==> config.mk <==
export PLATFORM = asap7
export DESIGN_NAME = instr_decode
export DESIGN_NICKNAME = d
export VERILOG_FILES = /design/src/rtl/isa_pkg.sv /design/src/rtl/instr_decode_scoreboard.sv /design/src/rtl/instr_decode.sv
export SDC_FILE = /design/constraint.sdc
export NUM_CORES = 1
export LEC_CHECK = 0
export ABC_AREA = 1
export BUFFER_PORTS_ARGS = -buffer_cell BUFx2_ASAP7_75t_R
export CELL_PAD_IN_SITES_DETAIL_PLACEMENT = 0
export CELL_PAD_IN_SITES_GLOBAL_PLACEMENT = 2
export CORE_MARGIN = 1
export CORE_UTILIZATION = 34
export CORNER = TC
export CTS_CLUSTER_SIZE = 24
export DETAILED_ROUTE_END_ITERATION = 8
export GPL_TIMING_DRIVEN = 0
export HOLD_SLACK_MARGIN = 10.0
export PLACE_DENSITY = 0.86
export SLEW_MARGIN = 20
export SYNTH_ARGS = -nofsm -noshare
export SYNTH_HDL_FRONTEND = slang
export SYNTH_HIERARCHICAL = 1
export SYNTH_MINIMUM_KEEP_SIZE = 0
export SYNTH_SLANG_ARGS = --single-unit
export TNS_END_PERCENT = 30
==> constraint.sdc <==
# times in ps, capacitances in fF
create_clock -name clk_i -period 670 [get_ports clk_i]
set_input_delay 134 -clock clk_i [delete_from_list [all_inputs] [get_ports clk_i]]
set_output_delay 134 -clock clk_i [all_outputs]
set_load 10 [all_outputs]
==> src/rtl/isa_pkg.sv <==
// Shared ISA definitions for the decode stage: field positions, opcode map,
// instruction classes and the combinational decode of one instruction word.
package isa_pkg;

  localparam int OFF_MSB = 31;
  localparam int OFF_LSB = 19;
  localparam int RA_MSB  = 18;
  localparam int RA_LSB  = 14;
  localparam int RB_MSB  = 13;
  localparam int RB_LSB  = 9;
  localparam int RD_MSB  = 8;
  localparam int RD_LSB  = 4;
  localparam int OP_MSB  = 3;
  localparam int OP_LSB  = 0;
  localparam int OFF_W   = OFF_MSB - OFF_LSB + 1;

  typedef enum logic [3:0] {
    OP_ADD  = 4'd0,
    OP_SUB  = 4'd1,
    OP_MUL  = 4'd2,
    OP_DIV  = 4'd3,
    OP_AND  = 4'd4,
    OP_OR   = 4'd5,
    OP_XOR  = 4'd6,
    OP_ADDI = 4'd7,
    OP_LW   = 4'd8,
    OP_SW   = 4'd9,
    OP_BEQ  = 4'd10,
    OP_BGT  = 4'd11,
    OP_BGE  = 4'd12
  } opcode_t;

  typedef enum logic [2:0] {
    CLS_ALU     = 3'd0,
    CLS_ALUI    = 3'd1,
    CLS_LOAD    = 3'd2,
    CLS_STORE   = 3'd3,
    CLS_BRANCH  = 3'd4,
    CLS_ILLEGAL = 3'd5
  } instr_class_t;

  typedef struct packed {
    instr_class_t     cls;
    logic [3:0]       op;
    logic [4:0]       ra;
    logic [4:0]       rb;
    logic [4:0]       dst;
    logic             we;
    logic             mem_re;
    logic             mem_we;
    logic [OFF_W-1:0] off;
  } decode_t;

  typedef struct packed {
    decode_t bundle;
    logic    use_ra;
    logic    use_rb;
  } decode_info_t;

  // dst defaults to the rd field; only loads write through rb.
  function automatic decode_info_t decode_fn(input logic [31:0] instr);
    decode_info_t info;
    info.bundle.cls    = CLS_ILLEGAL;
    info.bundle.op     = instr[OP_MSB:OP_LSB];
    info.bundle.ra     = instr[RA_MSB:RA_LSB];
    info.bundle.rb     = instr[RB_MSB:RB_LSB];
    info.bundle.dst    = instr[RD_MSB:RD_LSB];
    info.bundle.we     = 1'b0;
    info.bundle.mem_re = 1'b0;
    info.bundle.mem_we = 1'b0;
    info.bundle.off    = instr[OFF_MSB:OFF_LSB];
    info.use_ra        = 1'b0;
    info.use_rb        = 1'b0;
    case (instr[OP_MSB:OP_LSB])
      OP_ADD, OP_SUB, OP_MUL, OP_DIV, OP_AND, OP_OR, OP_XOR: begin
        info.bundle.cls = CLS_ALU;
        info.bundle.we  = 1'b1;
        info.use_ra     = 1'b1;
        info.use_rb     = 1'b1;
      end
      OP_ADDI: begin
        info.bundle.cls = CLS_ALUI;
        info.bundle.we  = 1'b1;
        info.use_ra     = 1'b1;
      end
      OP_LW: begin
        info.bundle.cls    = CLS_LOAD;
        info.bundle.dst    = instr[RB_MSB:RB_LSB];
        info.bundle.we     = 1'b1;
        info.bundle.mem_re = 1'b1;
        info.use_ra        = 1'b1;
      end
      OP_SW: begin
        info.bundle.cls    = CLS_STORE;
        info.bundle.mem_we = 1'b1;
        info.use_ra        = 1'b1;
        info.use_rb        = 1'b1;
      end
      OP_BEQ, OP_BGT, OP_BGE: begin
        info.bundle.cls = CLS_BRANCH;
        info.use_ra     = 1'b1;
        info.use_rb     = 1'b1;
      end
      default: ;
    endcase
    if (info.bundle.dst == 5'd0) info.bundle.we = 1'b0;
    return info;
  endfunction

endpackage

==> src/rtl/instr_decode_scoreboard.sv <==
// Busy-register scoreboard: one bit per architectural register, set on issue,
// cleared on writeback, with a combinational hazard query.
module scoreboard
  import isa_pkg::*;
#(
  parameter int NREGS = 32
) (
  input  logic             clk_i,
  input  logic             rst_i,
  input  logic             set_en_i,
  input  logic [4:0]       set_dst_i,
  input  logic             clr_en_i,
  input  logic [4:0]       clr_rd_i,
  input  logic [4:0]       q_ra_i,
  input  logic             q_use_ra_i,
  input  logic [4:0]       q_rb_i,
  input  logic             q_use_rb_i,
  input  logic [4:0]       q_dst_i,
  input  logic             q_we_i,
  output logic             hazard_o,
  output logic [NREGS-1:0] busy_o
);

  logic [NREGS-1:0] r_busy;
  logic [NREGS-1:0] w_set_mask;
  logic [NREGS-1:0] w_clr_mask;

  // NOTE: every variable gets a default before any conditional write, so
  // no path through the block leaves it unassigned and no latch is inferred.
  always_comb begin
    w_set_mask = '0;
    w_clr_mask = '0;
    if (set_en_i && set_dst_i != 5'd0) w_set_mask[set_dst_i] = 1'b1;
    if (clr_en_i && clr_rd_i != 5'd0)  w_clr_mask[clr_rd_i] = 1'b1;
  end

  // Set is OR'ed in after the clear, so a same-edge set of the same register wins.
  // NOTE: sequential state uses non-blocking assignment so every flop samples
  // pre-edge values regardless of block ordering.
  always_ff @(posedge clk_i) begin
    if (rst_i) r_busy <= '0;
    else       r_busy <= (r_busy & ~w_clr_mask) | w_set_mask;
  end

  assign hazard_o = (q_use_ra_i && r_busy[q_ra_i]) ||
                    (q_use_rb_i && r_busy[q_rb_i]) ||
                    (q_we_i     && r_busy[q_dst_i]);
  assign busy_o   = r_busy;

endmodule

==> src/rtl/instr_decode.sv <==
// Decode stage: valid/ready input handshake, one output register slot, and a
// scoreboard that stalls instructions touching registers with writes in flight.
module instr_decode
  import isa_pkg::*;
#(
  parameter int DATAWIDTH = 32,
  parameter int NREGS     = 32
) (
  input  logic                 clk_i,
  input  logic                 rst_i,
  input  logic                 in_valid_i,
  output logic                 in_ready_o,
  input  logic [31:0]          in_instr_i,
  output logic                 out_valid_o,
  input  logic                 out_ready_i,
  output logic [2:0]           out_class_o,
  output logic [3:0]           out_op_o,
  output logic [4:0]           out_ra_o,
  output logic [4:0]           out_rb_o,
  output logic [4:0]           out_dst_o,
  output logic                 out_we_o,
  output logic                 out_mem_re_o,
  output logic                 out_mem_we_o,
  output logic [DATAWIDTH-1:0] out_imm_o,
  input  logic                 wb_valid_i,
  input  logic [4:0]           wb_rd_i,
  output logic [NREGS-1:0]     busy_o
);

  decode_info_t w_info;
  logic         w_hazard;
  logic         w_accept;
  logic         r_valid;
  decode_t      r_bundle;

  assign w_info     = decode_fn(in_instr_i);
  assign in_ready_o = (!r_valid || out_ready_i) && !w_hazard;
  assign w_accept   = in_valid_i && in_ready_o;

  scoreboard #(.NREGS(NREGS)) u_scoreboard (
    .clk_i      (clk_i),
    .rst_i      (rst_i),
    .set_en_i   (w_accept && w_info.bundle.we),
    .set_dst_i  (w_info.bundle.dst),
    .clr_en_i   (wb_valid_i),
    .clr_rd_i   (wb_rd_i),
    .q_ra_i     (w_info.bundle.ra),
    .q_use_ra_i (w_info.use_ra),
    .q_rb_i     (w_info.bundle.rb),
    .q_use_rb_i (w_info.use_rb),
    .q_dst_i    (w_info.bundle.dst),
    .q_we_i     (w_info.bundle.we),
    .hazard_o   (w_hazard),
    .busy_o     (busy_o)
  );

  // NOTE: the data slot is reset as well as the valid bit, so outputs read
  // as zero after reset rather than leftover state.
  always_ff @(posedge clk_i) begin
    if (rst_i) begin
      r_valid  <= 1'b0;
      r_bundle <= '0;
    end else if (w_accept) begin
      r_valid  <= 1'b1;
      r_bundle <= w_info.bundle;
    end else if (out_ready_i) begin
      r_valid  <= 1'b0;
    end
  end

  assign out_valid_o  = r_valid;
  assign out_class_o  = r_bundle.cls;
  assign out_op_o     = r_bundle.op;
  assign out_ra_o     = r_bundle.ra;
  assign out_rb_o     = r_bundle.rb;
  assign out_dst_o    = r_bundle.dst;
  assign out_we_o     = r_bundle.we;
  assign out_mem_re_o = r_bundle.mem_re;
  assign out_mem_we_o = r_bundle.mem_we;
  assign out_imm_o    = {{(DATAWIDTH-OFF_W){r_bundle.off[OFF_W-1]}}, r_bundle.off};

endmodule

==> asap7_excerpts/config.mk <==
# Some lines of asap7/config.mk
# The design's config.mk overrides what is set with ?=.
export DONT_USE_CELLS          = *x1p*_ASAP7* *xp*_ASAP7*
export DONT_USE_CELLS          += SDF* ICG*
export MIN_ROUTING_LAYER       ?= M2
export MIN_CLK_ROUTING_LAYER   ?= M4
export MAX_ROUTING_LAYER       ?= M7
==> asap7_excerpts/tech.lef <==
# Some lines of asap7/lef/asap7_tech_1x_201209.lef
LAYER M2
  TYPE ROUTING ;
  DIRECTION HORIZONTAL ;
  WIDTH 0.018 ;
  PITCH 0.045 0.036 ;
END M2
LAYER M3
  TYPE ROUTING ;
  DIRECTION VERTICAL ;
  PITCH 0.036 ;
  WIDTH 0.018 ;
END M3
LAYER M4
  TYPE ROUTING ;
  DIRECTION HORIZONTAL ;
  PITCH 0.048 ;
  WIDTH 0.024 ;
END M4
LAYER M5
  TYPE ROUTING ;
  DIRECTION VERTICAL ;
  PITCH 0.048 ;
  WIDTH 0.024 ;
END M5
LAYER M6
  TYPE ROUTING ;
  DIRECTION HORIZONTAL ;
  PITCH 0.064 ;
  WIDTH 0.032 ;
END M6
LAYER M7
  TYPE ROUTING ;
  DIRECTION VERTICAL ;
  PITCH 0.064 ;
  WIDTH 0.032 ;
  TYPE ROUTING ;
  DIRECTION VERTICAL ;
END M7
# Some lines of asap7/lef/asap7sc7p5t_28_R_1x_220121a.lef
SITE asap7sc7p5t
  CLASS CORE ;
  SIZE 0.054 BY 0.270 ;
END asap7sc7p5t
==> asap7_excerpts/setRC.tcl <==
# Some lines of asap7/setRC.tcl
# kohm/um and fF/um, for estimates until the routed wires are extracted.
set_layer_rc -layer M2 -resistance 4.62311E-02 -capacitance 1.84542E-01
set_layer_rc -layer M3 -resistance 3.63251E-02 -capacitance 1.53955E-01
set_layer_rc -layer M4 -resistance 2.03083E-02 -capacitance 1.89434E-01
set_layer_rc -layer M5 -resistance 1.93005E-02 -capacitance 1.71593E-01
set_layer_rc -layer M6 -resistance 1.18619E-02 -capacitance 1.76146E-01
set_layer_rc -layer M7 -resistance 1.25311E-02 -capacitance 1.47030E-01
set_wire_rc -signal -resistance 3.23151E-02 -capacitance 1.73323E-01
set_wire_rc -clock -resistance 5.13971E-02 -capacitance 1.44549E-01
==> asap7_excerpts/cells.lib <==
/* Excerpt of the cell library that the flow read, with its values unchanged. It holds, for a
   selection of cell families, the type with the most instances after synthesis (run 1). Some cells
   of the worst setup path after synthesis (run 1) are included. Delay tables are given for some
   arcs of that path. Further tables are examples, with their first few index points only. Units and
   nominal conditions, the same in each file, are given once. Other cells, attributes and tables are
   omitted. */
/* asap7/lib/NLDM/asap7sc7p5t_AO_RVT_TT_nldm_211120.lib.gz */
library (asap7sc7p5t_AO_RVT_TT_nldm_211120) {
  delay_model : table_lookup;
  capacitive_load_unit (1,ff);
  leakage_power_unit : "1pW";
  time_unit : "1ps";
  voltage_unit : "1V";
  nom_temperature : 25;
  nom_voltage : 0.7;
  operating_conditions (PVT_0P7V_25C) {
    process : 1;
    temperature : 25;
    voltage : 0.7;
  }
  power_lut_template (power_template_7x7_x1) {
    variable_1 : input_transition_time;
    variable_2 : total_output_net_capacitance;
  }
  cell (AOI21x1_ASAP7_75t_R) {
    area : 0.11664;
    leakage_power () {
      value : 126.959;
    }
    pin (Y) {
      direction : output;
      function : "(!A1 * !B) + (!A2 * !B)";
      max_capacitance : 23.04;
      internal_power () {
        related_pin : "B";
        when : "(!A1 * !A2)";
        rise_power (power_template_7x7_x1) {
          index_1 ("5, 10");
          index_2 ("0.36, 0.72");
          values ( \
            "0.253657, 0.257604", \
            "0.247912, 0.252821" \
          );
        }
      }
    }
    pin (A1) {
      direction : input;
      capacitance : 1.11252;
    }
    pin (A2) {
      direction : input;
      capacitance : 0.963289;
    }
    pin (B) {
      direction : input;
      capacitance : 1.13437;
    }
  }
}
/* asap7/lib/NLDM/asap7sc7p5t_INVBUF_RVT_TT_nldm_220122.lib.gz */
library (asap7sc7p5t_INVBUF_RVT_TT_nldm_211120) {
  lu_table_template (delay_template_7x7_x1) {
    variable_1 : input_net_transition;
    variable_2 : total_output_net_capacitance;
  }
  cell (BUFx2_ASAP7_75t_R) {
    area : 0.0729;
    pin (Y) {
      direction : output;
      function : "A";
      max_capacitance : 92.16;
      timing () {
        related_pin : "A";
        timing_sense : positive_unate;
        timing_type : combinational;
        cell_rise (delay_template_7x7_x1) {
          index_1 ("5, 10, 20, 40, 80, 160, 320");
          index_2 ("1.44, 2.88, 5.76, 11.52, 23.04, 46.08, 92.16");
          values ( \
            "17.1391, 20.4947, 26.5415, 38.1179, 60.9729, 106.576, 197.685", \
            "18.9382, 22.2233, 28.3809, 39.8884, 62.7182, 108.327, 199.436", \
            "22.2077, 25.515, 31.5351, 43.0399, 65.9169, 111.526, 202.637", \
            "27.6291, 31.04, 37.1229, 48.6769, 71.4952, 117.088, 208.215", \
            "34.9755, 38.488, 44.615, 56.2311, 79.1033, 124.755, 215.846", \
            "44.65, 48.4698, 54.6971, 66.3408, 89.2373, 135.164, 226.117", \
            "56.8816, 61.3067, 67.9985, 79.7046, 102.412, 148.057, 239.265" \
          );
        }
      }
    }
    pin (A) {
      direction : input;
      capacitance : 0.534279;
    }
  }
  cell (INVx1_ASAP7_75t_R) {
    area : 0.04374;
    leakage_power () {
      value : 51.1588;
    }
    pin (Y) {
      direction : output;
      function : "!A";
      max_capacitance : 46.08;
    }
    pin (A) {
      direction : input;
      capacitance : 0.619928;
    }
  }
}
/* asap7/lib/NLDM/asap7sc7p5t_OA_RVT_TT_nldm_211120.lib.gz */
library (asap7sc7p5t_OA_RVT_TT_nldm_211120) {
  cell (OA21x2_ASAP7_75t_R) {
    area : 0.10206;
    leakage_power () {
      value : 177.822;
    }
    pin (Y) {
      direction : output;
      function : "(A1 * B) + (A2 * B)";
      max_capacitance : 92.16;
    }
    pin (A1) {
      direction : input;
      capacitance : 0.554684;
    }
    pin (A2) {
      direction : input;
      capacitance : 0.584891;
    }
    pin (B) {
      direction : input;
      capacitance : 0.572654;
    }
  }
}
/* asap7/lib/NLDM/asap7sc7p5t_SIMPLE_RVT_TT_nldm_211120.lib.gz */
library (asap7sc7p5t_SIMPLE_RVT_TT_nldm_211120) {
  lu_table_template (delay_template_7x7_x1) {
    variable_1 : input_net_transition;
    variable_2 : total_output_net_capacitance;
  }
  cell (NAND2x1_ASAP7_75t_R) {
    area : 0.08748;
    leakage_power () {
      value : 91.2355;
    }
    pin (Y) {
      direction : output;
      function : "(!A) + (!B)";
      max_capacitance : 46.08;
    }
    pin (A) {
      direction : input;
      capacitance : 0.990183;
    }
    pin (B) {
      direction : input;
      capacitance : 0.990331;
    }
  }
  cell (NOR2x1_ASAP7_75t_R) {
    area : 0.08748;
    pin (Y) {
      direction : output;
      function : "(!A * !B)";
      max_capacitance : 46.08;
      timing () {
        related_pin : "A";
        timing_sense : negative_unate;
        timing_type : combinational;
        cell_rise (delay_template_7x7_x1) {
          index_1 ("5, 10, 20, 40, 80, 160, 320");
          index_2 ("0.72, 1.44, 2.88, 5.76, 11.52, 23.04, 46.08");
          values ( \
            "9.49606, 12.3667, 18.0219, 29.2492, 51.6506, 96.4158, 185.878", \
            "11.0345, 13.9278, 19.6124, 30.8605, 53.2708, 98.0424, 187.542", \
            "13.4771, 16.6966, 22.4117, 33.688, 56.1423, 100.93, 190.424", \
            "16.7342, 20.6124, 27.3509, 39.1046, 61.6119, 106.296, 196.011", \
            "20.8504, 25.9927, 34.468, 48.3573, 72.3288, 116.989, 206.751", \
            "25.2769, 32.434, 43.7216, 61.7229, 90.5384, 138.6, 228.136", \
            "29.8446, 39.6717, 55.2448, 79.5158, 115.908, 174.668, 271.132" \
          );
        }
      }
    }
    pin (A) {
      direction : input;
      capacitance : 1.00136;
    }
    pin (B) {
      direction : input;
      capacitance : 1.01718;
    }
  }
}
Yosys cells after proc, flatten, opt, wreduce, memory -nomap -nowiden. Cells that the tools add are included.

Multiplexer cells: 22. Reduce and logical (&&, ||, !) cells: 25. Equal/unequal tests: 12. Magnitude comparators: 6. Bitwise operators: 3.

Operators with widths (count): $mux W32 (2); $and A32 B32 Y32 (1); $not A32 Y32 (1); $or A32 B32 Y32 (1); $lt A5 B6 Y1 const B (4); $eq A4 B4 Y1 const B (5); $eq A4 B3 Y1 const B (4); $bmux W1 S5 (3); $pmux W3 S5 (1); $mux W1 (13); $reduce_or A13 Y1 (1); $reduce_or A11 Y1 (1); $demux W1 S5 (2); $ge A5 B1 Y1 const B (2); $logic_and A1 B1 Y1 (10); $reduce_bool A5 Y1 (2); $reduce_or A9 Y1 (1); $eq A4 B2 Y1 const B (2); $reduce_or A7 Y1 (1); $logic_not A5 Y1 (1); $mux W5 (1); $eq A4 B1 Y1 const B (1); $logic_not A4 Y1 (1); $logic_or A1 B1 Y1 (3); 3 further kinds (4).

Word-level logic and storage cells: 79. Register bits: 71. Bits of input ports: 42. Output and inout bits: 91.

Depth between registers and ports, before layout. Gate-level depths: netlist (run 1).

Word-level depth: 13. Gate-level depth with buffers: 24. Gate-level depth less buffers: 20.

By module. Netlist (run 1), hierarchy kept.

Modules (own cells, without submodules): scoreboard (cells each 407, area each 44.207 sq um, sequential area each 9.040 sq um, times used 1); instr_decode (cells each 230, area each 27.440 sq um, sequential area each 11.372 sq um, times used 1).

Least setup slack after synthesis (run 1). No wires, ideal clock.

Path kind: in2reg. Start: input in_instr_i[0]. End: register u_scoreboard.r_busy[29], in the netlist u_scoreboard/busy_o[29]. Arrival: 629.6 ps. Setup slack: 18.9 ps. Cell stages on the path: 24. Buffers on the path: 4. Library setup time: 21.5 ps. Data required time: 648.5 ps. Cells stage by stage: NOR2x2 > INVx3 > NOR2x2 > NAND2x1 > OAI21x1 > BUFx12f > INVx8 > BUFx12f > NOR2x1 > AOI21x1 > AOI21x1 > AOI21x1 > AOI21x1 > AOI22x1 > NAND2x2 > NOR2x1 > AND2x2 > BUFx2 > NAND2x2 > INVx1 > AND3x1 > BUFx2 > NAND2x1 > AOI21x1.

RTL lines: start, declared (line instr_decode.sv:13) `input logic [31:0] in_instr_i,`; end signal, assigned (line instr_decode_scoreboard.sv:42) `else r_busy <= (r_busy & ~w_clr_mask) | w_set_mask;`; end, declared (line instr_decode_scoreboard.sv:24) `logic [NREGS-1:0] r_busy;`.

The excerpt's cells in the synthesized netlist (run 1).
Instances and area: INVx1 (count 98, area 4.287 sq um); AOI21x1 (count 86, area 10.031 sq um); OA21x2 (count 72, area 7.348 sq um); NAND2x1 (count 72, area 6.299 sq um); BUFx2 (count 39, area 2.843 sq um); NOR2x1 (count 38, area 3.324 sq um); other types (21) (count 232, area 37.514 sq um); total (count 637, area 71.646 sq um).

Cell delays on the worst setup path before layout (run 1). No wires, ideal clock.

Path kind: in2reg. Arrival at the input port: 134.0 ps.

Arcs: NOR2x2 (timing arc A -> Y, transitions rise -> fall, slew at the input 0.0 ps, load 5.76 fF, cell delay 14.3 ps); INVx3 (timing arc A -> Y, transitions fall -> rise, slew at the input 24.6 ps, load 6.04 fF, cell delay 18.9 ps); NOR2x2 (timing arc B -> Y, transitions rise -> fall, slew at the input 23.2 ps, load 4.43 fF, cell delay 18.6 ps); NAND2x1 (timing arc B -> Y, transitions fall -> rise, slew at the input 25.0 ps, load 1.25 fF, cell delay 17.2 ps); OAI21x1 (timing arc B -> Y, transitions rise -> fall, slew at the input 18.7 ps, load 5.60 fF, cell delay 26.7 ps); BUFx12f (timing arc A -> Y, transitions fall -> fall, slew at the input 40.5 ps, load 13.25 fF, cell delay 30.7 ps); INVx8 (timing arc A -> Y, transitions fall -> rise, slew at the input 14.3 ps, load 4.88 fF, cell delay 9.3 ps); BUFx12f (timing arc A -> Y, transitions rise -> rise, slew at the input 9.9 ps, load 9.55 fF, cell delay 18.6 ps); NOR2x1 (timing arc B -> Y, transitions rise -> fall, slew at the input 12.4 ps, load 0.96 fF, cell delay 10.6 ps); AOI21x1 (timing arc A2 -> Y, transitions fall -> rise, slew at the input 18.0 ps, load 1.10 fF, cell delay 15.2 ps); AOI21x1 (timing arc A1 -> Y, transitions rise -> fall, slew at the input 22.0 ps, load 0.96 fF, cell delay 13.6 ps); AOI21x1 (timing arc A2 -> Y, transitions fall -> rise, slew at the input 23.2 ps, load 0.96 fF, cell delay 15.7 ps); AOI21x1 (timing arc A2 -> Y, transitions rise -> fall, slew at the input 24.1 ps, load 0.98 fF, cell delay 12.5 ps); AOI22x1 (timing arc B1 -> Y, transitions fall -> rise, slew at the input 14.1 ps, load 2.04 fF, cell delay 20.3 ps); NAND2x2 (timing arc B -> Y, transitions rise -> fall, slew at the input 28.5 ps, load 1.00 fF, cell delay 10.5 ps); NOR2x1 (timing arc A -> Y, transitions fall -> rise, slew at the input 11.8 ps, load 12.19 fF, cell delay 56.4 ps); AND2x2 (timing arc B -> Y, transitions rise -> rise, slew at the input 107.5 ps, load 1.78 fF, cell delay 39.9 ps); BUFx2 (timing arc A -> Y, transitions rise -> rise, slew at the input 16.1 ps, load 6.84 fF, cell delay 32.5 ps); NAND2x2 (timing arc A -> Y, transitions rise -> fall, slew at the input 33.6 ps, load 1.58 fF, cell delay 12.5 ps); INVx1 (timing arc A -> Y, transitions fall -> rise, slew at the input 14.1 ps, load 2.21 fF, cell delay 16.2 ps); AND3x1 (timing arc C -> Y, transitions rise -> rise, slew at the input 22.7 ps, load 0.53 fF, cell delay 25.5 ps); BUFx2 (timing arc A -> Y, transitions rise -> rise, slew at the input 12.3 ps, load 7.92 fF, cell delay 33.4 ps); NAND2x1 (timing arc B -> Y, transitions rise -> fall, slew at the input 38.2 ps, load 1.11 fF, cell delay 14.8 ps); AOI21x1 (timing arc A1 -> Y, transitions fall -> rise, slew at the input 17.2 ps, load 0.56 fF, cell delay 11.8 ps).

Arrival: 629.6 ps. Data required time: 648.5 ps. Setup slack: 18.9 ps.

==> load_flow_metrics.sql, run 1 <==
INSERT INTO impl_metrics (metric_group, metric, value, unit) VALUES
('logic_synthesis', 'net_count_after_synthesis', '679', ''),
('logic_synthesis', 'synth_top_area_share', '28.5', '%'),
('worst_setup_path', 'wp_data_arrival', '511', 'ps'),
('grt', 'grt_remaining_overflow', '0', ''),
('timing', 'min_period', '645', 'ps'),
('die', 'placeableCoreArea', '207', 'um^2'),
('timing', 'worst_slew_margin_rel', '63.2', '%'),
('logic_synthesis', 'mappedNetlistArea', '71.6', 'um^2'),
('die', 'initial_core_util', '34.6', '%'),
('die', 'total_i_o_pin_count', '133', ''),
('clock_tree', 'resized_gates_after_cts', '0', ''),
('clock_tree', 'cts_inserted_buffers', '9', ''),
('clock_tree', 'clock_tree.htree_level_count', '3', ''),
('clock_tree', 'ctsLongestPathBuffers', '2', ''),
('detailed_routing', 'drt_first_iter_violations', '85', ''),
('timing', 'fin_ws', '24.5', 'ps'),
('worst_setup_path', 'setup_crit_path_kind', 'input port to output pin', ''),
('detailed_routing', 'routed-wl-m3', '901', 'um'),
('power_and_ir_drop', 'power_switching', '145', 'uW'),
('logic_synthesis', 'postSynthRegisterBits', '70', ''),
('detailed_routing', 'drc', '0', ''),
('power_and_ir_drop', 'power.ir.vdd_worst', '0.00114', 'V'),
('grt', 'globalRoute.busiestLayer', 'M2', ''),
('placement', 'dp_worst_setup_slack', '-14.6', 'ps'),
('worst_setup_path', 'cp_num_buf_inv', '6', ''),
('placement', 'dp_hpwl', '1.58', 'mm'),
('detailed_routing', 'routed-via-count', '5850', ''),
('logic_synthesis', 'syn-instance-count', '637', ''),
('placement', 'placed_area', '84.2', 'um^2'),
('detailed_routing', 'wl_m2', '778', 'um'),
('worst_setup_path', 'cp-start-kind', 'input port', ''),
('detailed_routing', 'routed_wirelength_normalized_by_instance_count', '2.16', 'um'),
('worst_setup_path', 'cp_top_family', 'buffers and inverters', ''),
('clock_tree', 'cts_hold_repair.buffers', '0', ''),
('worst_setup_path', 'slowest_cell_on_the_critical_path', 'BUFx3', ''),
('timing', 'max_clock_freq', '1.55', 'GHz'),
('clock_tree', 'cts_tree', 'built', ''),
('die', 'die_h', '16.5', 'um'),
('outcome', 'run_status', 'complete, no violations', ''),
('clock_tree', 'cts_post_setup_buffers_inserted', '0', ''),
('power_and_ir_drop', 'power.internal', '214', 'uW'),
('power_and_ir_drop', 'power.static_leakage', '0.0777', 'uW'),
('detailed_routing', 'firstDrtPassIters', '4', ''),
('grt', 'gr-usage-m2', '19.3', '%'),
('layout', 'share_of_layout_cells_above_drive_strength_1', '38.1', '%'),
('layout', 'fin_util', '41.4', '%'),
('power_and_ir_drop', 'clock_network_fraction_of_design_power', '22.1', '%'),
('timing', 'report.final.slew_viol_count', '0', ''),
('grt', 'groute.layer.m3.usage', '17.0', '%'),
('worst_setup_path', 'endpoint_kind', 'output pin', ''),
('layout', 'antenna_cells_inserted', '0', ''),
('grt', 'grt_use_m4', '2.77', '%'),
('layout', 'nets', '820', ''),
('detailed_routing', 'vias_per_cell', '6.58', ''),
('clock_tree', 'clk_latency', '65', 'ps'),
('logic_synthesis', 'synth_top_cell_by_area', 'DFFHQNx1', ''),
('worst_hold_path', 'worst_hold_path_type', 'register to register', ''),
('timing', 'max_slew.worst_pin.slew', '118', 'ps'),
('layout', 'highest_count_cells_in_the_layout_ignoring_fill_and_taps', '168 x BUFx2, 98 x INVx1, 86 x AOI21x1', ''),
('grt', 'grt_first_pass_wirelength', '2.89', 'mm'),
('power_and_ir_drop', 'comb_power_share', '39.5', '%'),
('worst_setup_path', 'worstPathCellList', 'BUFx2 -> INVx2 -> NAND2x2 -> NOR2x2 -> NAND2x1 -> OAI21x1 -> BUFx12f -> INVx8 -> BUFx12f -> NOR2x1 -> OAI21x1 -> AOI21x1 -> AOI21x1 -> NAND2x1 -> AOI22x1 -> NAND2x2 -> NOR2x1 -> BUFx3', ''),
('timing', 'finalSetupViolations', '0', ''),
('detailed_routing', 'finalWirelength', '1.92', 'mm'),
('worst_setup_path', 'slowest_delay', '37', 'ps'),
('logic_synthesis', 'yosys_warnings', '33', ''),
('logic_synthesis', 'post_synth_num_cell_types', '27', ''),
('detailed_routing', 'm4_wl', '162', 'um'),
('die', 'chipWidth', '16.5', 'um'),
('timing', 'layout_worst_path_cycle_share', '96.3', '%'),
('die', 'num_rows', '53', '');
cell usage after synthesis:
cell type	instances
INVx1	98
AOI21x1	86
NAND2x1	72
OA21x2	72
DFFHQNx1	70
AO21x1	51
BUFx2	39
NOR2x1	38
OAI21x1	34
AND3x1	27
INVx2	8
AND2x2	6
BUFx3	5
BUFx6f	5
NAND2x2	5
BUFx12f	4
NOR2x2	4
NAND3x1	3
INVx8	2
AND4x1	1
AOI211x1	1
AOI221x1	1
AOI22x1	1
INVx3	1
NOR3x1	1
OA211x2	1
TIELOx1	1
through the flow:
step | cells | hold WS, ps
after floorplan | 637 | 58.4
after global placement | 873 | 61.9
after detailed placement | 873 | 62.0
after CTS | 889 | 62.3
after global routing | 889 | 64.6
final | 889 | 62.1
routing by layer:
metal / vias up / share of wire [%]
M1: 2317 / -
M2: 3172 / 41
M3: 287 / 47
M4: 74 / 8.5
M5: 0 / 3.9
M6: 0 / 0
M7: - / 0
registers in the layout (all words and copies together) (netlist names):
name,flops
out_we_o,1
out_imm_o,13
out_class_o,3
out_rb_o,5
out_ra_o,5
out_dst_o,5
out_op_o,4
out_mem_we_o,1
out_valid_o,1
u_scoreboard/busy_o,31
out_mem_re_o,1
path summary, 6_finish.rpt:
path,start,to,slack [ps],cells after the start
worst max-delay path,in_instr_i[2],in_ready_o,25,18
worst min-delay path,out_class_o[0],out_class_o[0],62,1
worst max register to register,u_scoreboard/busy_o[23],u_scoreboard/busy_o[11],224,17
worst min register to register,out_class_o[0],out_class_o[0],62,1
power groups by stage:
stage,Clock (uW),Combinational (uW),Sequential [uW]
3_3_place_gp,0,141,143
2_1_floorplan,0,114,143
5_1_grt,84.7,147,138
3_5_place_dp,0,142,143
4_1_cts,81.0,142,138
6_report,79.6,142,138
cell families (layout without fill, tap and decap cells):
group                  Yosys count  after routing  share of synthesized area [%]
buffers and inverters          162            308                           14.2
and+or+nand+nor                157            157                           20.3
AOI/OAI and AO/OA              247            247                           36.9
DFF                             70             70                           28.5
other                            1              1                         0.0611
cell type report:
type,count,area [um^2]
flip-flops and latches,70,20.4
plain buffers,53,5.06
clock inverters,5,0.394
fillers,1100,121
tie cells,1,0.0437
multi-input cells,404,41.0
clock buffers,11,1.15
inverters,109,5.12
well taps,106,3.09
repair buffers,130,9.49
worst reg2reg max path, delay by kind of cell, from the launching register on:
family,cells,stage delay (ps)
compound gates,6,99
buf+inv,4,113
flops,1,76
simple gates,7,145
No activity file was read; power rests on OpenSTA's default activity.
==> run 2, diff against run 1 <==
--- a/config.mk
+++ b/config.mk
@@ -9,7 +9,8 @@
 export BUFFER_PORTS_ARGS = -buffer_cell BUFx2_ASAP7_75t_R
 export CELL_PAD_IN_SITES_DETAIL_PLACEMENT = 0
 export CELL_PAD_IN_SITES_GLOBAL_PLACEMENT = 2
-export CORE_MARGIN = 1
+export CORE_ASPECT_RATIO = 2
+export CORE_MARGIN = 2
 export CORE_UTILIZATION = 34
 export CORNER = TC
 export CTS_CLUSTER_SIZE = 24
==> load_flow_metrics.sql, run 2 (synthesis results as in run 1) <==
INSERT INTO impl_metrics (metric_group, metric, value, unit) VALUES
('detailed_routing', 'routed-via-count', '5814', ''),
('die', 'num_rows', '75', ''),
('clock_tree', 'clock_tree.htree_level_count', '3', ''),
('flow_run', 'cap_viol_max_count', '0', ''),
('grt', 'grt_remaining_overflow', '0', ''),
('timing', 'setup-tns-final', '0', 'ps'),
('timing', 'finalHoldWorstSlack', '61.1', 'ps'),
('worst_setup_path', 'worstPathRequired', '536', 'ps'),
('detailed_routing', 'vias_per_cell', '6.22', ''),
('placement', 'dp_cells', '917', ''),
('layout', 'share_of_layout_cells_above_drive_strength_1', '38.2', '%'),
('timing', 'clock_skew', '4.48', 'ps'),
('die', 'die_h', '24.5', 'um'),
('placement', 'dp_hpwl', '1.92', 'mm'),
('worst_setup_path', 'worstPathMaxFanout', '10', ''),
('worst_setup_path', 'setup_crit_path_kind', 'input port to output pin', ''),
('grt', 'globalRoute.busiestLayer', 'M3', ''),
('detailed_routing', 'routed_wirelength_normalized_by_instance_count', '2.38', 'um'),
('detailed_routing', 'drc', '0', ''),
('die', 'chipWidth', '14.3', 'um'),
('worst_setup_path', 'worst_r2r_endpoint', 'u_scoreboard/busy_o[29]', ''),
('worst_hold_path', 'min_delay_worst_endpoint', 'out_class_o[0]', ''),
('layout', 'layoutNonFillerInstCount', '935', ''),
('timing', 'grt_setup_unrepaired', 'false', ''),
('layout', 'nets', '822', ''),
('worst_setup_path', 'r2r_slack', '219', 'ps'),
('detailed_routing', 'finalWirelength', '2.22', 'mm'),
('layout', 'layout.filler_cells', '1172', ''),
('worst_setup_path', 'endpoint_kind', 'output pin', ''),
('timing', 'worst_slew_margin_rel', '62.3', '%'),
('grt', 'grt_use_m4', '2.68', '%'),
('detailed_routing', 'drt_first_iter_violations', '67', ''),
('clock_tree', 'ctsLongestPathBuffers', '2', ''),
('die', 'initial_core_util', '34.7', '%'),
('clock_tree', 'tritoncts_num_sinks', '70', ''),
('grt', 'grt_first_pass_wirelength', '3.33', 'mm'),
('worst_hold_path', 'hold_depth', '1', ''),
('detailed_routing', 'firstDrtPassIters', '5', ''),
('clock_tree', 'cts_tree', 'built', ''),
('timing', 'min_period', '655', 'ps'),
('layout', 'layout.cells.most_common', 'BUFx2', ''),
('worst_setup_path', 'wp_data_arrival', '521', 'ps'),
('clock_tree', 'cts_hold_repair.buffers', '0', ''),
('clock_tree', 'clk_root_buffer_cell', 'BUFx4', ''),
('timing', 'report.final.slew_viol_count', '0', ''),
('grt', 'grt_start_max_net_pins', '22', ''),
('timing', 'layout_worst_path_cycle_share', '97.7', '%'),
('die', 'total_i_o_pin_count', '133', ''),
('grt', 'groute.layer.m3.usage', '16.9', '%'),
('detailed_routing', 'route.antenna.remaining_nets', '0', ''),
('layout', 'layout-area-overhead-vs-synth', '23.7', '%'),
('clock_tree', 'clk_transition_reported_paths', '24', 'ps'),
('outcome', 'run_status', 'complete, no violations', ''),
('layout', 'highest_count_cells_in_the_layout_ignoring_fill_and_taps', '168 x BUFx2, 98 x INVx1, 86 x AOI21x1', ''),
('power_and_ir_drop', 'power.static_leakage', '0.0804', 'uW'),
('grt', 'number_of_global_route_vias_before_repair', '5751', ''),
('grt', 'gr-usage-m2', '13.7', '%'),
('grt', 'grt_util_all_layers', '7.65', '%'),
('worst_setup_path', 'cp-start-kind', 'input port', ''),
('placement', 'gp_congestion', '0.620', ''),
('timing', 'max_slew.worst_pin.slew', '121', 'ps'),
('placement', 'io_buffers', '130', ''),
('clock_tree', 'cts_inserted_buffers', '9', ''),
('worst_hold_path', 'worst_hold_startpoint', 'out_class_o[0]', ''),
('layout', 'largest_register_ffs', '31', ''),
('worst_setup_path', 'timing.reg2reg.worst_path_depth', '17', ''),
('die', 'placeableCoreArea', '207', 'um^2'),
('timing', 'max_clock_freq', '1.53', 'GHz'),
('die', 'die_outline_area', '350', 'um^2'),
('timing', 'finalSetupViolations', '0', ''),
('power_and_ir_drop', 'power.ir.vdd_worst', '0.00208', 'V'),
('worst_setup_path', 'source_of_the_worst_register_to_register_timing_path', 'u_scoreboard/busy_o[23]', ''),
('layout', 'antenna_cells_inserted', '0', ''),
('power_and_ir_drop', 'powerDensity', '4730', 'mW/mm^2'),
('timing', 'finalHoldViolCount', '0', ''),
('clock_tree', 'clk_latency', '66', 'ps'),
('worst_hold_path', 'worst_hold_path_type', 'register to register', '');
==> run 2: cell types whose count changed in the layout (fill, tap and decap cells not counted), sizes merged <==
cell | previous run | this run
BUF | 194 | 201
INV | 114 | 109
==> run 2: final cells by class <==
class	instances	area [um^2]	area share (%)
multi-input combinational	404	41.0	46.3
sequential	70	20.4	23.0
timing repair buffer	132	9.67	10.9
inverter	109	5.12	5.77
buffer	53	5.06	5.71
tap	150	4.37	4.93
clock buffer	16	2.96	3.34
tie	1	0.0437	0.0493
==> run 2: metrics by stage <==
stage | util, % | setup slack (ps) | power, uW | instance area, um^2
floorplan | - | 18.9 | 257 | 71.6
global placement | 41.4 | -31.7 | 287 | 85.5
detailed placement | 41.4 | -35.1 | 288 | 85.5
CTS | 42.8 | 4.61 | 421 | 88.5
global route | 42.9 | 1.12 | 430 | 88.6
finish | 42.9 | 15.4 | 419 | 88.6
==> run 2: worst max-delay path: stages <==
cell and delay [ps]:
BUFx2 24, INVx2 16, NAND2x2 23, NOR2x2 26
NAND2x1 19, OAI21x1 30, BUFx12f 33, INVx8 11
BUFx12f 20, NOR2x1 12, OAI21x1 17, AOI21x1 14
AOI21x1 18, NAND2x1 15, AOI22x1 21, NAND2x2 13
NOR2x1 22, BUFx3 36
==> run 2: what timing repair did <==
action	in CTS	in global routing
endpoints found under the setup margin	0	1
resized for setup	0	1
hold endpoints to repair	0	0
setup buffers	0	2
==> run 2: worst max path at each step <==
stage | startpoint | end | slack [ps] | cells past startpoint
floorplan | in_instr_i[0] | u_scoreboard/busy_o[29] | 19 | 24
global placement | in_instr_i[2] | u_scoreboard/busy_o[17] | -32 | 25
detailed placement | in_instr_i[2] | u_scoreboard/busy_o[25] | -35 | 25
CTS | in_instr_i[2] | in_ready_o | 5 | 18
global route | in_instr_i[2] | in_ready_o | 1 | 18
finish | in_instr_i[2] | in_ready_o | 15 | 18
==> run 2: power breakdown <==
part | switching, uW | internal [uW] | total [uW]
clock | 47.4 | 89.8 | 137
sequential | 2.72 | 135 | 138
combinational | 97.4 | 46.3 | 144
==> run 2: metal layers <==
layer,vias to the layer above,share of wire (%),routed length (um)
M1,2321,-,-
M7,-,0,0
M4,87,7.8,174
M6,0,0,0
M2,3118,33,742
M3,288,53,1170
M5,0,6.0,133
==> run 3, diff against run 2 <==
--- a/config.mk
+++ b/config.mk
@@ -5,19 +5,18 @@
 export SDC_FILE = /design/constraint.sdc
 export NUM_CORES = 1
 export LEC_CHECK = 0
-export ABC_AREA = 1
 export BUFFER_PORTS_ARGS = -buffer_cell BUFx2_ASAP7_75t_R
 export CELL_PAD_IN_SITES_DETAIL_PLACEMENT = 0
 export CELL_PAD_IN_SITES_GLOBAL_PLACEMENT = 2
 export CORE_ASPECT_RATIO = 2
 export CORE_MARGIN = 2
-export CORE_UTILIZATION = 34
+export CORE_UTILIZATION = 33
 export CORNER = TC
 export CTS_CLUSTER_SIZE = 24
 export DETAILED_ROUTE_END_ITERATION = 8
 export GPL_TIMING_DRIVEN = 0
 export HOLD_SLACK_MARGIN = 10.0
-export PLACE_DENSITY = 0.86
+export PLACE_DENSITY = 0.85
 export SLEW_MARGIN = 20
 export SYNTH_ARGS = -nofsm -noshare
 export SYNTH_HDL_FRONTEND = slang
==> load_flow_metrics.sql, run 3 <==
INSERT INTO impl_metrics (metric_group, metric, value, unit) VALUES
('outcome', 'run_status', 'complete, no violations', ''),
('layout', 'nets', '785', ''),
('grt', 'number_of_global_route_vias_before_repair', '5173', ''),
('worst_setup_path', 'wp_data_arrival', '524', 'ps'),
('power_and_ir_drop', 'comb_power_share', '35.8', '%'),
('timing', 'clock_skew', '4.60', 'ps'),
('timing', 'finalSetupViolations', '0', ''),
('placement', 'io_buffers', '127', ''),
('grt', 'grt_start_max_net_pins', '22', ''),
('detailed_routing', 'routed-via-count', '5856', ''),
('die', 'die_h', '24.2', 'um'),
('layout', 'share_of_layout_cells_above_drive_strength_1', '48.5', '%'),
('logic_synthesis', 'yosys_warnings', '33', ''),
('logic_synthesis', 'ys_dominant_reg_cell', 'DFFHQNx1', ''),
('placement', 'dp_hpwl', '1.68', 'mm'),
('detailed_routing', 'route.antenna.remaining_nets', '0', ''),
('power_and_ir_drop', 'powerDensity', '4470', 'mW/mm^2'),
('die', 'die_outline_area', '340', 'um^2'),
('layout', 'largest_register_ffs', '31', ''),
('logic_synthesis', 'synth_commonest_cells', '100 x INVx1, 77 x OA211x2, 70 x DFFHQNx1', ''),
('logic_synthesis', 'synthMostInstantiatedCell', 'INVx1', ''),
('worst_setup_path', 'worstPathRequired', '536', 'ps'),
('die', 'total_i_o_pin_count', '133', ''),
('grt', 'grt_remaining_overflow', '0', ''),
('layout', 'fin_util', '41.6', '%'),
('layout', 'layout.filler_cells', '1157', ''),
('timing', 'layout_worst_path_cycle_share', '98.2', '%'),
('timing', 'max_slew.worst_pin.slew', '117', 'ps'),
('timing', 'max_clock_freq', '1.52', 'GHz'),
('logic_synthesis', 'synth_top_area_share', '30.4', '%'),
('worst_setup_path', 'worstPathMaxFanout', '10', ''),
('worst_setup_path', 'source_of_the_worst_register_to_register_timing_path', 'u_scoreboard/busy_o[3]', ''),
('layout', 'layout-area-overhead-vs-synth', '23.9', '%'),
('logic_synthesis', 'synth_top_cell_by_area', 'DFFHQNx1', ''),
('placement', 'gp_congestion', '0.559', ''),
('clock_tree', 'tritoncts_num_sinks', '70', ''),
('layout', 'layout.cells.most_common', 'BUFx2', ''),
('grt', 'grt_util_all_layers', '7.08', '%'),
('worst_hold_path', 'worst_hold_startpoint', 'out_class_o[1]', ''),
('detailed_routing', 'firstDrtPassIters', '4', ''),
('logic_synthesis', 'asyncSetResetFlopFracSynth', '0', '%'),
('clock_tree', 'clock_tree.htree_level_count', '3', ''),
('power_and_ir_drop', 'power.share.switching', '37.1', '%'),
('logic_synthesis', 'post_synth_num_cell_types', '34', ''),
('detailed_routing', 'drt_first_iter_violations', '193', ''),
('layout', 'highest_count_cells_in_the_layout_ignoring_fill_and_taps', '162 x BUFx2, 100 x INVx1, 77 x OA211x2', ''),
('worst_setup_path', 'setup_crit_path_kind', 'input port to output pin', ''),
('worst_hold_path', 'hold_depth', '1', ''),
('detailed_routing', 'routed-wl-m3', '942', 'um'),
('clock_tree', 'ctsLongestPathBuffers', '2', ''),
('detailed_routing', 'wl_m2', '880', 'um'),
('power_and_ir_drop', 'power.static_leakage', '0.0785', 'uW'),
('die', 'placeableCoreArea', '200', 'um^2'),
('worst_setup_path', 'worst_r2r_endpoint', 'u_scoreboard/busy_o[29]', ''),
('detailed_routing', 'm4_wl', '187', 'um'),
('logic_synthesis', 'mappedNetlistArea', '67.0', 'um^2'),
('die', 'num_rows', '74', ''),
('logic_synthesis', 'netlist_top_cells_area', 'DFFHQNx1 30%, OA211x2 13%, NAND2x1 7.8%', ''),
('power_and_ir_drop', 'power.internal', '233', 'uW'),
('timing', 'worst_slew_margin_rel', '63.4', '%'),
('worst_hold_path', 'min_delay_worst_endpoint', 'out_class_o[1]', ''),
('clock_tree', 'clk_latency', '64', 'ps'),
('die', 'initial_core_util', '33.6', '%'),
('clock_tree', 'clk_root_buffer_cell', 'BUFx4', ''),
('worst_setup_path', 'endpoint_kind', 'output pin', ''),
('power_and_ir_drop', 'finalPower', '371', 'uW'),
('worst_setup_path', 'timing.reg2reg.worst_path_depth', '13', ''),
('detailed_routing', 'vias_per_cell', '6.54', ''),
('worst_hold_path', 'worst_hold_path_type', 'register to register', ''),
('power_and_ir_drop', 'power.share.sequential', '37.4', '%'),
('detailed_routing', 'finalWirelength', '2.07', 'mm'),
('logic_synthesis', 'syn_area_per_cell', '0.112', 'um^2'),
('power_and_ir_drop', 'power_switching', '138', 'uW'),
('clock_tree', 'clk_transition_reported_paths', '24', 'ps'),
('logic_synthesis', 'net_count_after_synthesis', '643', ''),
('logic_synthesis', 'postSynthRegisterBits', '70', ''),
('worst_setup_path', 'r2r_slack', '178', 'ps'),
('logic_synthesis', 'seq_area_frac_synth', '30.4', '%'),
('grt', 'grt_first_pass_wirelength', '3.04', 'mm'),
('timing', 'finalHoldViolCount', '0', ''),
('flow_run', 'cap_viol_max_count', '0', ''),
('power_and_ir_drop', 'power.ir.vdd_worst', '0.00149', 'V'),
('timing', 'report.final.slew_viol_count', '0', ''),
('detailed_routing', 'drc', '0', ''),
('logic_synthesis', 'syn-instance-count', '601', ''),
('timing', 'setup-tns-final', '0', 'ps'),
('power_and_ir_drop', 'clock_network_fraction_of_design_power', '26.9', '%'),
('timing', 'min_period', '658', 'ps'),
('detailed_routing', 'routed_wirelength_normalized_by_instance_count', '2.30', 'um'),
('die', 'chipWidth', '14.1', 'um'),
('worst_setup_path', 'cp-start-kind', 'input port', ''),
('layout', 'antenna_cells_inserted', '0', ''),
('clock_tree', 'cts_tree', 'built', ''),
('timing', 'grt_setup_unrepaired', 'false', ''),
('clock_tree', 'cts_inserted_buffers', '9', ''),
('clock_tree', 'cts_hold_repair.buffers', '0', '');
==> run 3: cells by family (layout without fill, tap and decap cells) <==
| kind of cell | count (synthesis) | in the layout | synth area share [%] |
|---|---|---|---|
| adder cells (fa/ha/maj) | 1 | 1 | 0.196 |
| other | 1 | 1 | 0.0652 |
| AND/OR/NAND/NOR | 194 | 194 | 26.0 |
| AO/OA/AOI/OAI | 185 | 185 | 30.3 |
| flip-flops | 70 | 70 | 30.4 |
| buffers and inverters | 150 | 297 | 13.0 |
==> run 3: timing repair <==
item                                    4_1_cts  5_1_grt
endpoints found under the setup margin        1        1
setup buffers                                 0        4
cloned                                        0        0
resized for setup                             3        3
==> run 3: worst max-delay path: stages <==
cell,delay [ps]
BUFx2,24
BUFx2,40
AND3x1,30
AO21x1,38
BUFx3,39
NAND2x1,10
OA211x2,36
OR3x1,29
AO21x1,22
OA21x2,24
AO221x2,46
NOR2x1,18
BUFx6f,24
==> run 3: per-stage QoR <==
step	setup WS, ps	cell area (um^2)	instances	hold WS (ps)
2_1_floorplan	12.5	67.0	601	55.8
3_3_place_gp	-66.0	80.6	876	61.3
3_5_place_dp	-68.5	80.6	876	60.7
4_1_cts	0.385	82.7	892	61.4
5_1_grt	2.83	83.1	896	61.2
6_report	11.7	83.1	896	60.8
==> run 3: area by class of cell <==
cell class	instances	area [um^2]	share of cell area, %
timing repair buffer	131	9.68	11.7
clock buffer	13	1.75	2.11
tie	1	0.0437	0.0526
tap	148	4.32	5.19
sequential	70	20.4	24.6
inverter	100	4.37	5.26
buffer	50	4.39	5.28
clock inverter	3	0.262	0.316
multi-input combinational	380	37.9	45.6
==> run 3: power by group through the flow <==
stage	Clock, uW	Combinational, uW	Sequential (uW)
after floorplan	0	103	144
after global placement	0	132	144
after detailed placement	0	132	144
after CTS	100	132	139
after global routing	105	138	139
final	99.7	133	139
==> run 3: how the worst max path moves through the flow <==
stage,start,to,slack [ps],cells after the start
floorplan,in_instr_i[1],u_scoreboard/busy_o[1],12,20
global placement,in_instr_i[3],u_scoreboard/busy_o[1],-66,17
detailed placement,in_instr_i[3],u_scoreboard/busy_o[1],-69,17
CTS,in_instr_i[1],in_ready_o,0.4,15
global route,in_instr_i[3],in_ready_o,3,13
finish,in_instr_i[3],in_ready_o,12,13
==> run 3: layer usage <==
metal | global-route usage, % | vias up | share of wire, %
M7 | 0 | - | 0
M6 | 0 | 0 | 0
M5 | 1.59 | 0 | 2.7
M4 | 2.57 | 54 | 9.1
M3 | 13.6 | 327 | 46
M2 | 16.7 | 3184 | 43
M1 | - | 2291 | -
